$ cat src/rtl/pipe_pkg.sv
// Shared widths and forward-select encodings for the EX forwarding stage.
package pipe_pkg;

    localparam int PIPE_DATA_W = 32;
    localparam int PIPE_REG_W  = 5;

    typedef enum logic [1:0] {
        FWD_IDEX  = 2'b00,
        FWD_EXMEM = 2'b10,
        FWD_MEMWB = 2'b01
    } fwd_sel_e;

endpackage

$ cat src/rtl/fwd_select.sv
// Per-source comparator and priority encoder choosing the forwarding path.
module fwd_select
    import pipe_pkg::*;
#(
    parameter int REG_W = PIPE_REG_W
) (
    input  logic [REG_W-1:0] src,
    input  logic [REG_W-1:0] exmemWriteReg,
    input  logic             exmemRegWrite,
    input  logic             exmemMemToReg,
    input  logic [REG_W-1:0] memwbWriteReg,
    input  logic             memwbRegWrite,
    output logic [1:0]       sel,
    output logic             loadMatch
);

    fwd_sel_e sel_e;
    logic     exmem_hit;
    logic     memwb_hit;

    // A load in EX/MEM has no data yet, so it never wins the EX/MEM path.
    assign exmem_hit = exmemRegWrite && (exmemWriteReg != '0) && (exmemWriteReg == src);
    assign memwb_hit = memwbRegWrite && (memwbWriteReg != '0) && (memwbWriteReg == src);

    always_comb begin
        sel_e = FWD_IDEX;
        if (exmem_hit && !exmemMemToReg) begin
            sel_e = FWD_EXMEM;
        end else if (memwb_hit) begin
            sel_e = FWD_MEMWB;
        end
    end

    assign sel       = sel_e;
    assign loadMatch = exmem_hit && exmemMemToReg;

endmodule

$ cat src/rtl/ex_forward_stage.sv
// EX-stage operand forwarding plus the EX/MEM and MEM/WB pipeline registers.
module ex_forward_stage
    import pipe_pkg::*;
#(
    parameter int DATA_W = PIPE_DATA_W,
    parameter int REG_W  = PIPE_REG_W
) (
    input  logic              clk,
    input  logic              reset,
    input  logic              stall,
    input  logic              flush,
    input  logic [REG_W-1:0]  idexRs,
    input  logic [REG_W-1:0]  idexRt,
    input  logic [DATA_W-1:0] idexReadData1,
    input  logic [DATA_W-1:0] idexReadData2,
    input  logic [DATA_W-1:0] idexImm,
    input  logic              idexALUSrc,
    input  logic              idexRegWrite,
    input  logic              idexMemToReg,
    input  logic [REG_W-1:0]  idexWriteReg,
    input  logic [DATA_W-1:0] aluResult,
    input  logic [DATA_W-1:0] memReadData,
    output logic [DATA_W-1:0] inOutMuxForwardA,
    output logic [DATA_W-1:0] inOutMuxForwardB,
    output logic [DATA_W-1:0] storeData,
    output logic [1:0]        forwardA,
    output logic [1:0]        forwardB,
    output logic              loadUse,
    output logic [DATA_W-1:0] exmemAluResult,
    output logic [REG_W-1:0]  exmemWriteReg,
    output logic              exmemRegWrite,
    output logic              exmemMemToReg,
    output logic [DATA_W-1:0] memwbWriteData,
    output logic [REG_W-1:0]  memwbWriteReg,
    output logic              memwbRegWrite
);

    logic              load_match_rs;
    logic              load_match_rt;
    logic [DATA_W-1:0] wb_data_next;
    logic [DATA_W-1:0] fwd_rt;

    fwd_select #(.REG_W(REG_W)) u_fwd_rs (
        .src           (idexRs),
        .exmemWriteReg (exmemWriteReg),
        .exmemRegWrite (exmemRegWrite),
        .exmemMemToReg (exmemMemToReg),
        .memwbWriteReg (memwbWriteReg),
        .memwbRegWrite (memwbRegWrite),
        .sel           (forwardA),
        .loadMatch     (load_match_rs)
    );

    fwd_select #(.REG_W(REG_W)) u_fwd_rt (
        .src           (idexRt),
        .exmemWriteReg (exmemWriteReg),
        .exmemRegWrite (exmemRegWrite),
        .exmemMemToReg (exmemMemToReg),
        .memwbWriteReg (memwbWriteReg),
        .memwbRegWrite (memwbRegWrite),
        .sel           (forwardB),
        .loadMatch     (load_match_rt)
    );

    assign loadUse      = load_match_rs | load_match_rt;
    assign wb_data_next = exmemMemToReg ? memReadData : exmemAluResult;

    always_ff @(posedge clk) begin
        if (reset) begin
            exmemAluResult <= '0;
            exmemWriteReg  <= '0;
            exmemRegWrite  <= 1'b0;
            exmemMemToReg  <= 1'b0;
            memwbWriteData <= '0;
            memwbWriteReg  <= '0;
            memwbRegWrite  <= 1'b0;
        end else if (flush) begin
            // Flush overrides stall: bubble into EX/MEM while MEM/WB still drains.
            exmemAluResult <= '0;
            exmemWriteReg  <= '0;
            exmemRegWrite  <= 1'b0;
            exmemMemToReg  <= 1'b0;
            memwbWriteData <= wb_data_next;
            memwbWriteReg  <= exmemWriteReg;
            memwbRegWrite  <= exmemRegWrite;
        end else if (!stall) begin
            exmemAluResult <= aluResult;
            exmemWriteReg  <= idexWriteReg;
            exmemRegWrite  <= idexRegWrite;
            exmemMemToReg  <= idexMemToReg;
            memwbWriteData <= wb_data_next;
            memwbWriteReg  <= exmemWriteReg;
            memwbRegWrite  <= exmemRegWrite;
        end
    end

    always_comb begin
        inOutMuxForwardA = idexReadData1;
        case (forwardA)
            FWD_EXMEM: inOutMuxForwardA = exmemAluResult;
            FWD_MEMWB: inOutMuxForwardA = memwbWriteData;
            default:   inOutMuxForwardA = idexReadData1;
        endcase
    end

    always_comb begin
        fwd_rt = idexReadData2;
        case (forwardB)
            FWD_EXMEM: fwd_rt = exmemAluResult;
            FWD_MEMWB: fwd_rt = memwbWriteData;
            default:   fwd_rt = idexReadData2;
        endcase
    end

    assign storeData        = fwd_rt;
    assign inOutMuxForwardB = idexALUSrc ? idexImm : fwd_rt;

endmodule
$ cat config.mk
export PLATFORM = ihp-sg13g2
export DESIGN_NAME = ex_forward_stage
export DESIGN_NICKNAME = d
export VERILOG_FILES = /design/src/rtl/pipe_pkg.sv /design/src/rtl/fwd_select.sv /design/src/rtl/ex_forward_stage.sv
export SDC_FILE = /design/constraint.sdc
export NUM_CORES = 1
export LEC_CHECK = 0
export BUFFER_PORTS_ARGS = -buffer_cell sg13g2_buf_2
export CAP_MARGIN = 20
export CORE_ASPECT_RATIO = 0.8
export CORE_MARGIN = 25
export CORE_UTILIZATION = 48
export CTS_CLUSTER_SIZE = 5
export DETAILED_ROUTE_END_ITERATION = 10
export PLACE_DENSITY_LB_ADDON = 0.2
export SYNTH_ARGS = -nofsm -noshare
export SYNTH_HDL_FRONTEND = slang
export SYNTH_SLANG_ARGS = --single-unit
$ cat constraint.sdc
create_clock -name clk -period 1.5 [get_ports clk]
set_input_delay 0.075 -clock clk [delete_from_list [all_inputs] [get_ports clk]]
set_output_delay 0.075 -clock clk [all_outputs]
set_load 0.005 [all_outputs]
Word level (Yosys, flattened, before mapping). Index checks and enable logic that the tools add are counted.

Eq/ne operators: 9. Multiplexer cells: 14. Bitwise operators: 1. Reductions and logical operators: 14.

Operator list (count): 32-bit two-way mux (4); 32-bit case mux with 2 select lines (2); 5-bit == test (4); 1-bit logical AND (10); 5-bit two-way mux (2); 5-bit nonzero test (2); 2-bit by 1-bit == test with 1-bit output, second input constant (2); 2-bit == test, second input constant (2); 1-bit two-way mux (4); 2-bit two-way mux (2); 2-bit by 1-bit != test with 1-bit output, second input constant (1); 2-bit OR reduction (1); 1-bit logical NOT (1); 1-bit OR (1).

Flip-flop bits (word level): 77. Bits of input ports: 182. Output and inout port bits: 178. Word-level logic and storage cells: 45.

Longest topological paths before layout. Gate-level depths: netlist of the first run.

Depth after elaboration: 8. Mapped depth: 9. Depth with buffers taken out: 5.

Hierarchy. Synthesis of the first run repeated with hierarchy kept, for this count alone.

Cell total of the unflattened synthesis: 848. Area total of the unflattened synthesis: 12475.8 µm².

Modules (own cells, without submodules): ex_forward_stage (times used 1, cells an instance 802, area an instance 11931.5 µm², seq. area each 3772.1 µm²); fwd_select (times used 2, cells an instance 23, area an instance 272.2 µm², seq. area each 0.0 µm²).

Worst setup path after synthesis of the first run. OpenSTA, ideal clock, no wires.

Path type: register to output. Start: register exmemWriteReg[0]. End: output inOutMuxForwardA[10]. Data arrival time: 1.102 ns. Required time: 1.425 ns. Path slack: 0.323 ns. Cell stages (with the launch flop): 8. Path buffers: 3. Path through: dfrbpq_1 > buf_2 > xor2_1 > nor3_1 > and4_1 > buf_2 > buf_2 > mux2_1.

Longest elaborated chain between the ends: 7. Elaborated cells on any way between the ends: 9. Those cells by class: eq/ne: 3; mux: 2; reduce/logical: 4.

Ends and longest elaborated chain: start: declaration (RTL line ex_forward_stage.sv:30) `output logic [REG_W-1:0] exmemWriteReg,`; start signal: assignment (RTL line ex_forward_stage.sv:88) `exmemWriteReg <= idexWriteReg;`; 5-bit nonzero test (RTL line fwd_select.sv:22) `assign exmem_hit = exmemRegWrite && (exmemWriteReg != '0) && (exmemWriteReg == src);`; 1-bit logical AND (RTL line fwd_select.sv:22); 1-bit logical AND * (RTL line fwd_select.sv:22); 1-bit logical AND * (RTL line fwd_select.sv:27) `if (exmem_hit && !exmemMemToReg) begin`; 2-bit two-way mux * (RTL line fwd_select.sv:27); 2-bit by 1-bit == test with 1-bit output or 2-bit == test (tied branches) (RTL line ex_forward_stage.sv:99) `case (forwardA)`; 32-bit case mux with 2 select lines * (RTL line ex_forward_stage.sv:99); end: declaration (RTL line ex_forward_stage.sv:23) `output logic [DATA_W-1:0] inOutMuxForwardA,`.

Every way passes the cells marked *; elsewhere a longest branch is shown, timed or not.

Worst setup path after layout of the first run.
Start: register memwbWriteReg[2]. End: output inOutMuxForwardB[30].

Longest elaborated chain between the ends: 8. Elaborated cells on any way between the ends: 10. Those cells by class: eq/ne: 3; mux: 4; reduce/logical: 3.

Ends and longest elaborated chain: start: declaration (RTL line ex_forward_stage.sv:34) `output logic [REG_W-1:0] memwbWriteReg,`; start signal: assignment (RTL line ex_forward_stage.sv:84) `memwbWriteReg <= exmemWriteReg;`; start signal: assignment (RTL line ex_forward_stage.sv:92) `memwbWriteReg <= exmemWriteReg;`; 5-bit nonzero test (RTL line fwd_select.sv:23) `assign memwb_hit = memwbRegWrite && (memwbWriteReg != '0) && (memwbWriteReg == src);`; 1-bit logical AND (RTL line fwd_select.sv:23); 1-bit logical AND * (RTL line fwd_select.sv:23); 1-bit two-way mux * (RTL line fwd_select.sv:29) `end else if (memwb_hit) begin`; 2-bit two-way mux * (RTL line fwd_select.sv:27); 2-bit by 1-bit == test with 1-bit output or 2-bit == test (tied branches) (RTL line ex_forward_stage.sv:108) `case (forwardB)`; 32-bit case mux with 2 select lines * (RTL line ex_forward_stage.sv:108); 32-bit two-way mux * (RTL line ex_forward_stage.sv:116) `assign inOutMuxForwardB = idexALUSrc ? idexImm : fwd_rt;`; end: declaration (RTL line ex_forward_stage.sv:24) `output logic [DATA_W-1:0] inOutMuxForwardB,`.

Marks and branches as above.

==> results.md, run 1 <==
- The via count of the first global-routing pass came to 7,513.
- The final number of hold-violating endpoints is 0.
- The largest single stage delay on the critical path is 0.20 ns.
- The initial antenna violation count is 0.
- The checks that failed: fanout limit, setup timing.
- The number of standard cells in the final layout excluding fillers is 1,356.
- Along the worst path, the maximum fanout reaches 5.
- The area taken by flip-flops and latches is 3790 µm².
- 360 I/O pins were placed.
- In this run the mean area of a mapped cell was 13.8 µm².
- The multi-input combinational cells in the finished layout cover a total of 6630 µm².
- The library cell contributing the largest single delay on the critical path is dfrbpq_2.
- At the worst endpoint, the arrival time is 1.60 ns.
- The share of synthesized area in the top cell type comes to 0.347.
- The clock tree buffer depth is 2.
- The global-route usage over all layers is 0.130.
- The run finished, with violations left.
- The fill cell instance count of the final layout is 800.
- The first global-routing pass estimated 58.3 mm of wire.
- The path type of the worst setup path is reg -> out.
- After detailed placement, the design holds a cell count of 1,258.
- TritonCTS created 17 clock buffers.
- After floorplanning, the core was divided into 35 placement rows.
- The count of buffers added on input and output ports is 359.
- In this run the clock root is driven by a buf_8.
- In the final layout, the share of cells above drive strength 1 is 0.424.
- For this run, the number of Yosys warnings is 1.
- In this run, the number of DRC markers left after iteration 0 of detailed routing was 608.
- The overall routed net length is 43.4 mm.
- The via total after detailed routing is 7,789.
- For this run, the post-layout net count is 1,537.
- The half-perimeter wire length after placement is 32.5 mm.
- For this run the aggregate overflow at the end of global routing stands at 0.
- Dividing the detail-routed wire length by the instance count gives 32.0 µm.
- The actual transition at the worst max-transition pin is 0.261 ns.
- Dividing the final minimum period by the clock period gives 1.12.
- The signal on the critical path passes through or2_1, a221oi_1, buf_2, and2_2, buf_8, buf_8, a21oi_2, a221oi_1, buf_2.
- The synthesis-to-finish area growth is 70.3%.
- The area of the mapped netlist is 10,900 µm².
- In this run, distinct cell masters in the synthesized netlist total 24.
- The maximum number of pins on one net before global-route repair is 17.
- Setup repair after global routing could not meet its margin everywhere.
- The post-synthesis instance total is 787.
- Summed over all cells, the static leakage comes to 427 nW.
- Clock-pin slew was measured on the worst setup and hold paths at 0.03 ns.
- From bottom edge to top edge, the die measures 185 µm.
- The startpoint kind of the worst setup timing path is a flip-flop.
- The number of max-fanout violations in the final report came to 1.
- Power spread over the standard cell area amounts to 337 nW/µm².
- The count of pins over their slew limit is 0.
- The initial utilization of the core area, before any placement, comes to 0.491.
- The worst setup path is captured at an output pin.
- The class of the worst hold path is in -> reg.
- The CTS H-tree depth is 4.
- For this run, the leading register cell type out of synthesis is dfrbpq_1.
- The number of antenna diodes in the final layout is 0.
- Headroom to the max-slew limit came out at 0.896.
- By area the synthesized netlist is led by dfrbpq_1 35%, mux2_1 16%, a21oi_1 12%.
- Clock skew on the completed layout was measured at 0.00495 ns.
- The flow inserted 0 tap cells.
- For this run, the register share of the synthesized area comes to 0.347.
- The number of flip-flops and latches in the synthesized netlist is 77.
- The die covers 40,300 µm².
- Setup violations remaining at the end of the flow were counted as 96.
- Counting I/O delays and the setup requirement, the final critical path takes 1.68 ns.
- For the worst-skew pair, the clock arrives at the later sink with an insertion delay of 0.29 ns.
- Dividing the detail-routed via count by the number of cells gives 5.74.
- The number of antenna-violating nets in the routed design is 0.
- In the layout the commonest cells are 376 x buf_2, 96 x mux2_1, 93 x a21oi_2.
- The most frequent standard cell in the layout excluding fill and tap cells is buf_2.
- The clock sink total is 77.
- The number of design rule violations left after detail routing is 0.
- The peak supply drop is 18.2 mV.
- In this run the horizontal extent of the chip is 218 µm.
- At the end of routability-driven placement, the weighted congestion stood at 0.636.
- The cell type with the highest aggregate area in the netlist is dfrbpq_1.
- Across all setup checks in the final design, the least slack found is -0.179 ns.
- The total power is 6.25 mW.
- The maximum operating frequency is 0.596 GHz.
- At the worst endpoint, the required time is 1.42 ns.
- The area inside the core boundary is 22,200 µm².
- The max-cap check violation count is 0.
- The count of TritonRoute iterations in the first routing pass is 5.
- The CTS tree is built.
## kinds of logic after synthesis
family,Yosys count,share of synthesized area
flops,77,0.347
simple gates,273,0.205
other cells,1,0.000667
compound gates,177,0.165
mux,96,0.160
buf+inv,144,0.0985
xor+xnor,19,0.0253
## cells in the mapped netlist, drive strengths merged, types with 3 or more instances
master	count
xor2	14
nand2b	41
mux2	96
nor3	66
dfrbpq	77
buf	76
nor2	99
xnor2	5
nand2	53
nor4	3
inv	68
a21oi	143
a221oi	34
## metrics by stage
stage	hold WS [ns]	instance area [µm²]	utilization	setup TNS [ns]	setup WS, ns
after global routing	0.0229	18500	0.836	-18.35	-0.277
after detailed placement	0.257	15000	0.677	-0.0201	-0.0188
after floorplan	0.190	11400	-	0	0.323
after CTS	0.0156	17700	0.797	-7.43	-0.132
after global placement	0.256	15000	0.677	0	0.0134
final	0.0508	18500	0.836	-9.17	-0.179
## final timing paths
path	startpoint	end	slack, ns	cells after the start
hold / removal	stall	exmemAluResult[31]	0.05	3
hold reg to reg	memwbRegWrite	memwbRegWrite	0.34	2
setup / recovery	memwbWriteReg[2]	inOutMuxForwardB[30]	-0.18	9
setup reg to reg	exmemMemToReg	memwbWriteData[26]	0.34	5
## report_power, final
group | total (mW) | switching [mW] | internal, mW
registers | 2.96 | 0.0779 | 2.88
logic | 0.983 | 0.452 | 0.531
clock network | 2.30 | 0.705 | 1.60
## critical path: cells and delay by family (launching register included)
kind                   cells  cell delay (ns)
AOI/OAI and AO/OA          3             0.39
buffers and inverters      4             0.45
DFF                        1             0.20
and+or+nand+nor            2             0.27
## per-layer routing
layer,track usage,share of wire,routed length [µm]
Metal2,0.319,0.50,21900
Metal3,0.209,0.44,19200
Metal4,0.00409,0.050,2160
Metal5,0,0.0017,75
## state kept, by name, indices dropped and copies added (netlist names)
register and flops:
exmemAluResult 32, memwbWriteData 32, exmemWriteReg 5, memwbWriteReg 5, exmemMemToReg 1, exmemRegWrite 1
memwbRegWrite 1
## layout make-up
class | count | area share
multi-input cells | 565 | 0.358
flip-flops and latches | 77 | 0.205
clock inverters | 3 | 0.000881
tie cells | 77 | 0.0301
repair buffers | 549 | 0.346
inverters | 68 | 0.0200
clock buffers | 17 | 0.0404
## what timing repair did
item	4_1_cts	5_1_grt
pin swaps	42	58
gates resized for setup	163	91
setup buffers	20	21
endpoints found under the hold margin	43	0
setup endpoints to repair	100	99
hold buffers	40	0
(Power assumes the default switching activity.)
==> run 2, diff against run 1 <==
Settings changed: ABC_AREA from default to 1, CORE_UTILIZATION 48 to 47.
==> results.md, run 2 <==
- The initial antenna violation count is 0 (unchanged).
- The half-perimeter wire length after placement is 32.2 mm (-0.65%).
- The largest registers in the layout are exmemAluResult: 32 flops, memwbWriteData: 32 flops.
- The max-cap check violation count was 0 (unchanged).
- The class of the worst hold path is in -> reg.
- The post-synthesis instance total was 814 (+3.4%).
- The die boundary width was 215 µm (-1.7%).
- The number of standard cells in the final layout excluding fillers is 1,433 (+5.7%).
- The count of pins over their slew limit is 0 (unchanged).
- The path with the worst hold slack has its endpoint at memwbWriteData[1].
- The global-route wire length before repair came to 58.6 mm (+0.52%).
- The clock sink total came to 77 (unchanged).
- The dominant cell by count in the synthesized netlist is nand2_1.
- The most frequent standard cell in the layout excluding fill and tap cells is buf_2.
- The worst setup path is of the reg -> out kind.
- The sequential element share of the synthesized area was 0.370 (+0.0233).
- The main flop type after synthesis is dfrbpq_1.
- The maximum number of pins on one net before global-route repair came to 17 (unchanged).
- The fraction of power spent switching nets is 0.201 (+0.00369).
- The number of antenna-violating nets in the routed design is 0 (unchanged).
- The number of failing setup endpoints in the final timing report is 96 (unchanged).
- Ranked by instance count, the synthesized netlist is headed by 199 x nand2_1, 132 x nand3_1, 111 x a21oi_1, 77 x dfrbpq_1, 77 x o21ai_1.
- The area of the mapped netlist is 10,200 µm² (-6.3%).
- The cell repeated most along the worst path is nand3_1.
- The arrival time reported for the critical path endpoint is 1.63 ns (+0.03 ns).
- The wire length per cell after detailed routing is 29.7 µm (-7.1%).
- The number of DRC markers in iteration 0 is 547 (-10%).
- The total power density per cell area is 359 nW/µm² (+6.4%).
- The cell type with the highest aggregate area in the netlist is dfrbpq_1.
- The count of buffers from port buffering is 359 (unchanged).
- The final weighted congestion in routability-driven placement was 0.642 (+0.98%).
- The starting density of the core is 0.483 (-0.00771).
- TritonCTS built the clock tree.
- The final reports fail on fanout limit, setup timing.
- The setup slack of the critical path after layout is -0.206 ns (-0.0269 ns).
- STA classifies the critical path startpoint as a flip-flop.
- The critical path capture point type is an output pin.
- The largest clock skew in the final design is 0.00329 ns (-0.00166 ns).
- The path depth of the worst reg2reg path is 6 (+1).
- The count of warnings emitted by yosys is 1 (unchanged).
- The area inside the core boundary is 21,100 µm² (-4.8%).
- The clock tree buffer depth was 2 (unchanged).
- The die area is 39,000 µm² (-3.2%).
- For this design, the slowest cell found on the critical path is dfrbpq_2.
- The number of flip-flops and latches in the synthesized netlist is 77 (unchanged).
- The post-route clock period utilization is 1.14 (+0.0179).
- The share of final-layout standard cells stronger than drive strength 1 was 0.354 (-0.0702).
- The run finished, with violations left.
- Traced cell by cell, the critical path runs through xnor2_1, nand3_1, nor2b_2, nand3_1, buf_8, buf_16, buf_16, nand3_1, nand3_1, nand2_1, nand2_1, buf_2.
- The switching power summed over all nets is 1.26 mW (+2.3%).
- The row count is 34 (-2.9%).
- The number of design rule violations left after detail routing was 0 (unchanged).
- The hold path depth came to 3 (unchanged).
- The final critical-path required period is 1.71 ns (+0.0269 ns).
- The tree is rooted in a buf_8.
- The actual transition at the worst max-transition pin is 0.500 ns (+0.239 ns).
- The via count of the first global-routing pass came to 7,766 (+3.4%).
- Sorting the synthesized cells by area gives the leading types as dfrbpq_1 37%, nand2_1 14%, nand3_1 12%.
- The final number of hold-violating endpoints was 0 (unchanged).
- The utilization after layout came to 0.829 (-0.00766).
- The number of tap instances came to 0 (unchanged).
- The vertical die dimension is 182 µm (-1.6%).
- The library cells used most frequently in the layout, excluding fill and tap cells, are 372 x buf_2, 175 x nand2_1, 132 x nand3_1.
- The launch point of the worst reg-to-reg path is exmemMemToReg.
- The global-route congestion overflow total is 0 (unchanged).
- The maximum fanout encountered on the critical timing path is 7 (+2).
- The fill cell instance count of the final layout came to 849 (+6.1%).
- The peak supply drop is 14.5 mV (-21%).
- Setup repair after global routing could not meet its margin everywhere.
- Relative to the synthesized area, the layout overhead comes to 71.4%.
- The clock power share came to 0.369 (about the same).
- The number of top-level pins is 360 (unchanged).
- The distinct cell type count after synthesis is 24 (unchanged).
- The area share of the leading cell type in the synthesized netlist is 0.370 (+0.0233).
- The synthesized area per cell came to 12.5 µm² (-9.4%).
- The share of total power in combinational logic came to 0.154 (-0.003).
- The leakage power is 397 nW (-7.0%).
- The total power is 6.27 mW (+0.38%).
- The clock-pin slew reported for the worst setup and hold paths after clock tree synthesis is 0.03 ns (about the same).
- The overall routed net length is 42.6 mm (-1.8%).
- The number of clock buffers inserted by TritonCTS came to 17 (unchanged).
- The average vias per placed instance is 5.49 (-4.4%).
- The clock latency on the worst-skew pair was 0.29 ns (about the same).
- The worst stage delay on the critical path was 0.21 ns (about the same).
- The CTS H-tree depth is 4 (unchanged).
- The via total after detailed routing is 7,868 (+1.0%).
- The tightest slew margin relative to the limit is 0.800 (-0.0953).
- The setup slack on the worst flop-to-flop path is 0.39 ns (+0.05 ns).
- The startpoint of the worst hold path is memReadData[1].
- The data required time of the worst path is 1.42 ns (about the same).
- The maximum operating frequency is 0.586 GHz (-1.6%).
- The final antenna diode count came to 0 (unchanged).
- The share of total power in sequential cells was 0.477 (+0.003).
- The count of TritonRoute iterations in the first routing pass is 4 (-1).
- The global-route usage over all layers is 0.135 (+0.00493).
- The instance count after placement with tap cells included is 1,296 (+3.0%).
- In this run the critical register-to-register path is captured at memwbWriteData[20].
- The final net count came to 1,614 (+5.0%).
- The design internal power is 5.01 mW (about the same).
- The number of max-fanout violations in the final report is 1 (unchanged).
run 2: cell types whose count changed in the layout (fill, tap and decap cells not counted), moves of 27 or more:
cell and delta:
buf_1 +43, a21oi_2 -93, nor3_1 -59, nand2b_1 -41, nand2_1 +122, nor2b_1 +27, mux2_1 -96, o21ai_1 +77
a21oi_1 +61, nand3_1 +130, nor2_1 -81, a221oi_1 -34, nand2_2 +54
run 2: metal layers:
metal	up-vias	track usage	wire, µm
Metal5	-	0	61
Metal4	6	0.00323	1670
Metal3	289	0.220	19000
Metal2	3659	0.326	21900
Metal1	3914	-	-
run 2: power groups by stage:
| stage | logic [mW] | clock network [mW] | registers (mW) |
|---|---|---|---|
| 2_1_floorplan | 0.320 | 0 | 2.98 |
| 3_3_place_gp | 0.775 | 0 | 3.00 |
| 3_5_place_dp | 0.787 | 0 | 3.01 |
| 4_1_cts | 0.916 | 2.32 | 2.99 |
| 5_1_grt | 1.05 | 2.40 | 3.00 |
| 6_report | 0.967 | 2.31 | 2.99 |
run 2: worst max-delay path, delay by kind of cell (launching register included):
kind                   cells  cell delay (ns)
buffers and inverters      4             0.38
XOR/XNOR                   1             0.10
AND/OR/NAND/NOR            7             0.64
flip-flops                 1             0.21
run 2: worst max-delay path by stage:
stage,end,slack (ns),start,depth (start not counted)
finish,inOutMuxForwardB[31],-0.21,exmemWriteReg[2],12
global route,inOutMuxForwardB[6],-0.34,exmemWriteReg[4],12
detailed placement,inOutMuxForwardB[3],0.04,memwbWriteReg[2],12
global placement,inOutMuxForwardB[2],0.06,memwbWriteReg[0],12
CTS,inOutMuxForwardB[9],-0.16,exmemWriteReg[1],12
floorplan,inOutMuxForwardB[15],0.36,exmemWriteReg[0],11
run 2: metrics by stage:
step | worst slack [ns] | TNS, ns | instance area (µm²) | hold WS [ns]
4_1_cts | -0.160 | -10.07 | 17000 | 0.000456
6_report | -0.206 | -12.45 | 17500 | 0.00943
2_1_floorplan | 0.365 | 0 | 10800 | 0.179
3_3_place_gp | 0.0613 | 0 | 14300 | 0.244
3_5_place_dp | 0.0394 | 0 | 14300 | 0.245
5_1_grt | -0.340 | -24.33 | 17500 | 0.0000593
run 2: area by class of cell:
class | instances | area, µm² | share of cell area
clock inverter | 3 | 16.3 | 0.000934
timing repair buffer | 589 | 6550 | 0.375
tie | 77 | 559 | 0.0320
clock buffer | 17 | 749 | 0.0429
inverter | 52 | 310 | 0.0177
sequential | 77 | 3790 | 0.217
multi-input combinational | 618 | 5510 | 0.315
run 2: cells by family (layout without fill, tap and decap cells):
kind of cell,after synthesis,count (layout),share of synthesized area
other,1,77,0.000711
xor gates and xnor gates,20,20,0.0285
and+or+nand+nor,410,410,0.335
DFF,77,77,0.370
AOI/OAI and AO/OA,188,188,0.167
buffers and inverters,118,661,0.0993
run 2: repair_timing:
item                                   4_1_cts  5_1_grt
hold buffers                                56        1
pin swaps                                   56       39
gates resized for setup                     93       41
setup buffers                               57       17
setup endpoints to repair                   99      100
endpoints found under the hold margin       55        1
==> run 3, diff against run 2 <==
==> constraint.sdc (replaced) <==
create_clock -name clk -period 1.5 [get_ports clk]
set_input_delay 0.075 -clock clk [delete_from_list [all_inputs] [get_ports clk]]
set_output_delay 0.075 -clock clk [all_outputs]
set_load 0.02 [all_outputs]
==> results.md, run 3 (synthesis gave the netlist of run 2 again) <==
- The maximum operating frequency is 0.550 GHz (-6.2%).
- The tightest slew margin relative to the limit is 0.836 (+0.0355).
- The count of pins over their slew limit is 0 (unchanged).
- The number of clock buffers inserted by TritonCTS is 17 (unchanged).
- The total power density per cell area was 354 nW/µm² (-1.2%).
- Following the worst setup path forward leads to its endpoint at inOutMuxForwardB[3].
- The worst hold path belongs to the class in -> reg.
- The worst setup slack before clock tree synthesis is 0.0239 ns (-0.0154 ns).
- The post-route clock period utilization is 1.21 (+0.0746).
- The vertical die dimension is 182 µm (unchanged).
- The critical path capture point type is an output pin.
- The launching instance or port of the critical path is exmemWriteReg[4].
- The checks that failed: fanout limit, setup timing.
- The actual transition at the worst max-transition pin was 0.411 ns (-0.0891 ns).
- The clock tree buffer depth is 2 (unchanged).
- Compared with the post-synthesis result, the final layout area differs by 81.0%.
- The final critical-path required period is 1.82 ns (+0.112 ns).
- The cell family contributing the most delay on the critical path is simple AND/OR/NAND/NOR gates.
- The initial antenna violation count came to 0 (unchanged).
- The most numerous cell type found on the critical path is nand3_1.
- The total power was 6.54 mW (+4.3%).
- The CTS tree is built.
- The clock-pin slew reported for the worst setup and hold paths after clock tree synthesis is 0.03 ns (about the same).
- The largest registers in the layout are exmemAluResult: 32 flops, memwbWriteData: 32 flops.
- The row count is 34 (unchanged).
- The global-route wire length before repair was 61.9 mm (+5.7%).
- The wire length per cell after detailed routing is 32.3 µm (+8.9%).
- The maximum number of pins on one net before global-route repair is 17 (unchanged).
- In the layout the commonest cells are 364 x buf_2, 165 x nand2_1, 132 x nand3_1.
- The switching power summed over all nets was 1.44 mW (+14%).
- The leakage power is 376 nW (-5.3%).
- The global-route usage over all layers is 0.142 (+0.00710).
- The data required time of the worst path is 1.42 ns (about the same).
- The final weighted congestion in routability-driven placement was 0.645 (+0.44%).
- The setup slack on the worst flop-to-flop path is 0.35 ns (-0.04 ns).
- The clock latency on the worst-skew pair is 0.30 ns (about the same).
- The count of buffers from port buffering is 359 (unchanged).
- The critical path depth is 12 (unchanged).
- The final antenna diode count is 0 (unchanged).
- The final net count is 1,641 (+1.7%).
- The worst setup path is of the reg -> out kind.
- The maximum fanout encountered on the critical timing path was 8 (+1).
- The peak supply drop was 6.71 mV (-54%).
- The setup slack of the critical path after layout came to -0.318 ns (-0.112 ns).
- Traced cell by cell, the critical path runs through xor2_1, nor2_1, nor2b_2, nand3_1, buf_8, buf_8, buf_2, nand3_1, nand3_1, nand2_1, nand2_1, buf_2.
- The via total after detailed routing is 8,668 (+10%).
- The max-cap check violation count is 0 (unchanged).
- The number of design rule violations left after detail routing was 0 (unchanged).
- The number of tap instances came to 0 (unchanged).
- The buffering stage count on the worst path with inverters included came to 4 (unchanged).
- The area inside the core boundary came to 21,100 µm² (unchanged).
- The cell chosen for the clock root is buf_8.
- The design internal power was 5.09 mW (+1.7%).
- The share of final-layout standard cells stronger than drive strength 1 is 0.377 (+0.0236).
- The share of total power in sequential cells was 0.457 (-0.020).
- The global-route congestion overflow total is 0 (unchanged).
- The clock power share is 0.353 (-0.016).
- The count of TritonRoute iterations in the first routing pass came to 5 (+1).
- The path depth of the worst reg2reg path is 6 (unchanged).
- The average vias per placed instance came to 5.94 (+8.1%).
- The number of failing setup endpoints in the final timing report was 99 (+3.1%).
- The half-perimeter wire length after placement is 32.0 mm (-0.65%).
- The worst stage delay on the critical path is 0.21 ns (about the same).
- The library cell used most frequently in the layout, excluding fill and tap cells, is buf_2.
- The fraction of power spent switching nets was 0.221 (+0.0196).
- The launch point of the worst reg-to-reg path is exmemMemToReg.
- The arrival time reported for the critical path endpoint was 1.74 ns (+0.11 ns).
- Setup repair after global routing could not meet its margin everywhere.
- In this run the critical register-to-register path is captured at memwbWriteData[23].
- The die area came to 39,000 µm² (unchanged).
- The number of antenna-violating nets in the routed design is 0 (unchanged).
- The startpoint kind of the worst setup timing path is a flip-flop.
- The flow ran to the end, but the final reports show violations.
- The largest clock skew in the final design is 0.00493 ns (+0.00164 ns).
- The library cell contributing the largest single delay on the critical path is dfrbpq_2.
- The clock sink total was 77 (unchanged).
- The number of DRC markers in iteration 0 came to 817 (+49%).
- The via count of the first global-routing pass was 7,997 (+3.0%).
- The starting density of the core was 0.483 (unchanged).
- The share of total power in combinational logic was 0.190 (+0.036).
- The number of max-fanout violations in the final report came to 1 (unchanged).
- The number of top-level pins is 360 (unchanged).
- The die boundary width is 215 µm (unchanged).
- The final number of hold-violating endpoints was 0 (unchanged).
- The CTS H-tree depth is 4 (unchanged).
- The overall routed net length came to 47.2 mm (+11%).
-- run 3: cell count changes in the layout (fill, tap and decap cells not counted), sizes merged --
cell         previous run  this run
buf                   549       570
dlygate4sd3            57        63
-- run 3: stage by stage --
stage / instances / setup TNS, ns / instance area, µm² / utilization / hold WS, ns
after CTS: 1431 / -11.67 / 17400 / 0.825 / 0.000801
after global routing: 1460 / -32.30 / 18500 / 0.875 / 0.00755
after global placement: 1295 / 0 / 14400 / 0.683 / 0.244
after floorplan: 890 / 0 / 10800 / - / 0.179
after detailed placement: 1295 / 0 / 14400 / 0.683 / 0.246
final: 1460 / -20.05 / 18500 / 0.875 / 0.0163
-- run 3: area by class of cell --
class	count	area (µm²)
Fill cell	719	2630
Clock inverter	3	16.3
Clock buffer	17	749
Timing Repair Buffer	616	7480
Tie cell	77	559
Multi-Input combinational cell	618	5570
Inverter	52	308
Sequential cell	77	3790
-- run 3: tightest hold or removal path: cells and delay by family --
| family | cells | cell delay, ns |
|---|---|---|
| compound gates | 2 | 0.14 |
| buf+inv | 1 | 0.06 |
-- run 3: worst min path at each step --
stage                     from                 end  slack, ns  cells after the start
3_3_place_gp     aluResult[31]  exmemAluResult[31]       0.24                      3
6_report        memReadData[6]   memwbWriteData[6]       0.02                      3
5_1_grt         memReadData[9]   memwbWriteData[9]      0.008                      3
4_1_cts        memReadData[20]  memwbWriteData[20]     0.0008                      3
2_1_floorplan     aluResult[0]   exmemAluResult[0]       0.18                      2
3_5_place_dp   idexWriteReg[4]    exmemWriteReg[4]       0.25                      3
-- run 3: timing repair --
item                                   CTS  global route
setup buffers                           58            29
resized for setup                      100           105
setup endpoints to repair               98           101
hold buffers                            60             3
endpoints found under the hold margin   59             3
pin swaps                               67            41
-- run 3: routing by layer --
| layer | routed length [µm] | share of wire | global-route usage | up-vias |
|---|---|---|---|---|
| Metal1 | - | - | - | 3973 |
| Metal2 | 23400 | 0.50 | 0.355 | 4097 |
| Metal3 | 19700 | 0.42 | 0.220 | 589 |
| Metal4 | 4010 | 0.085 | 0.00545 | 9 |
| Metal5 | 74 | 0.0016 | 0.000542 | - |
-- run 3: power groups by stage --
stage                     Clock [mW]  Combinational, mW  Sequential, mW
after CTS                       2.32               1.09            2.98
after global placement             0              0.917            3.00
after global routing            2.41               1.32            3.00
after detailed placement           0              0.929            3.00
after floorplan                    0              0.406            3.04
final                           2.31               1.24            2.99
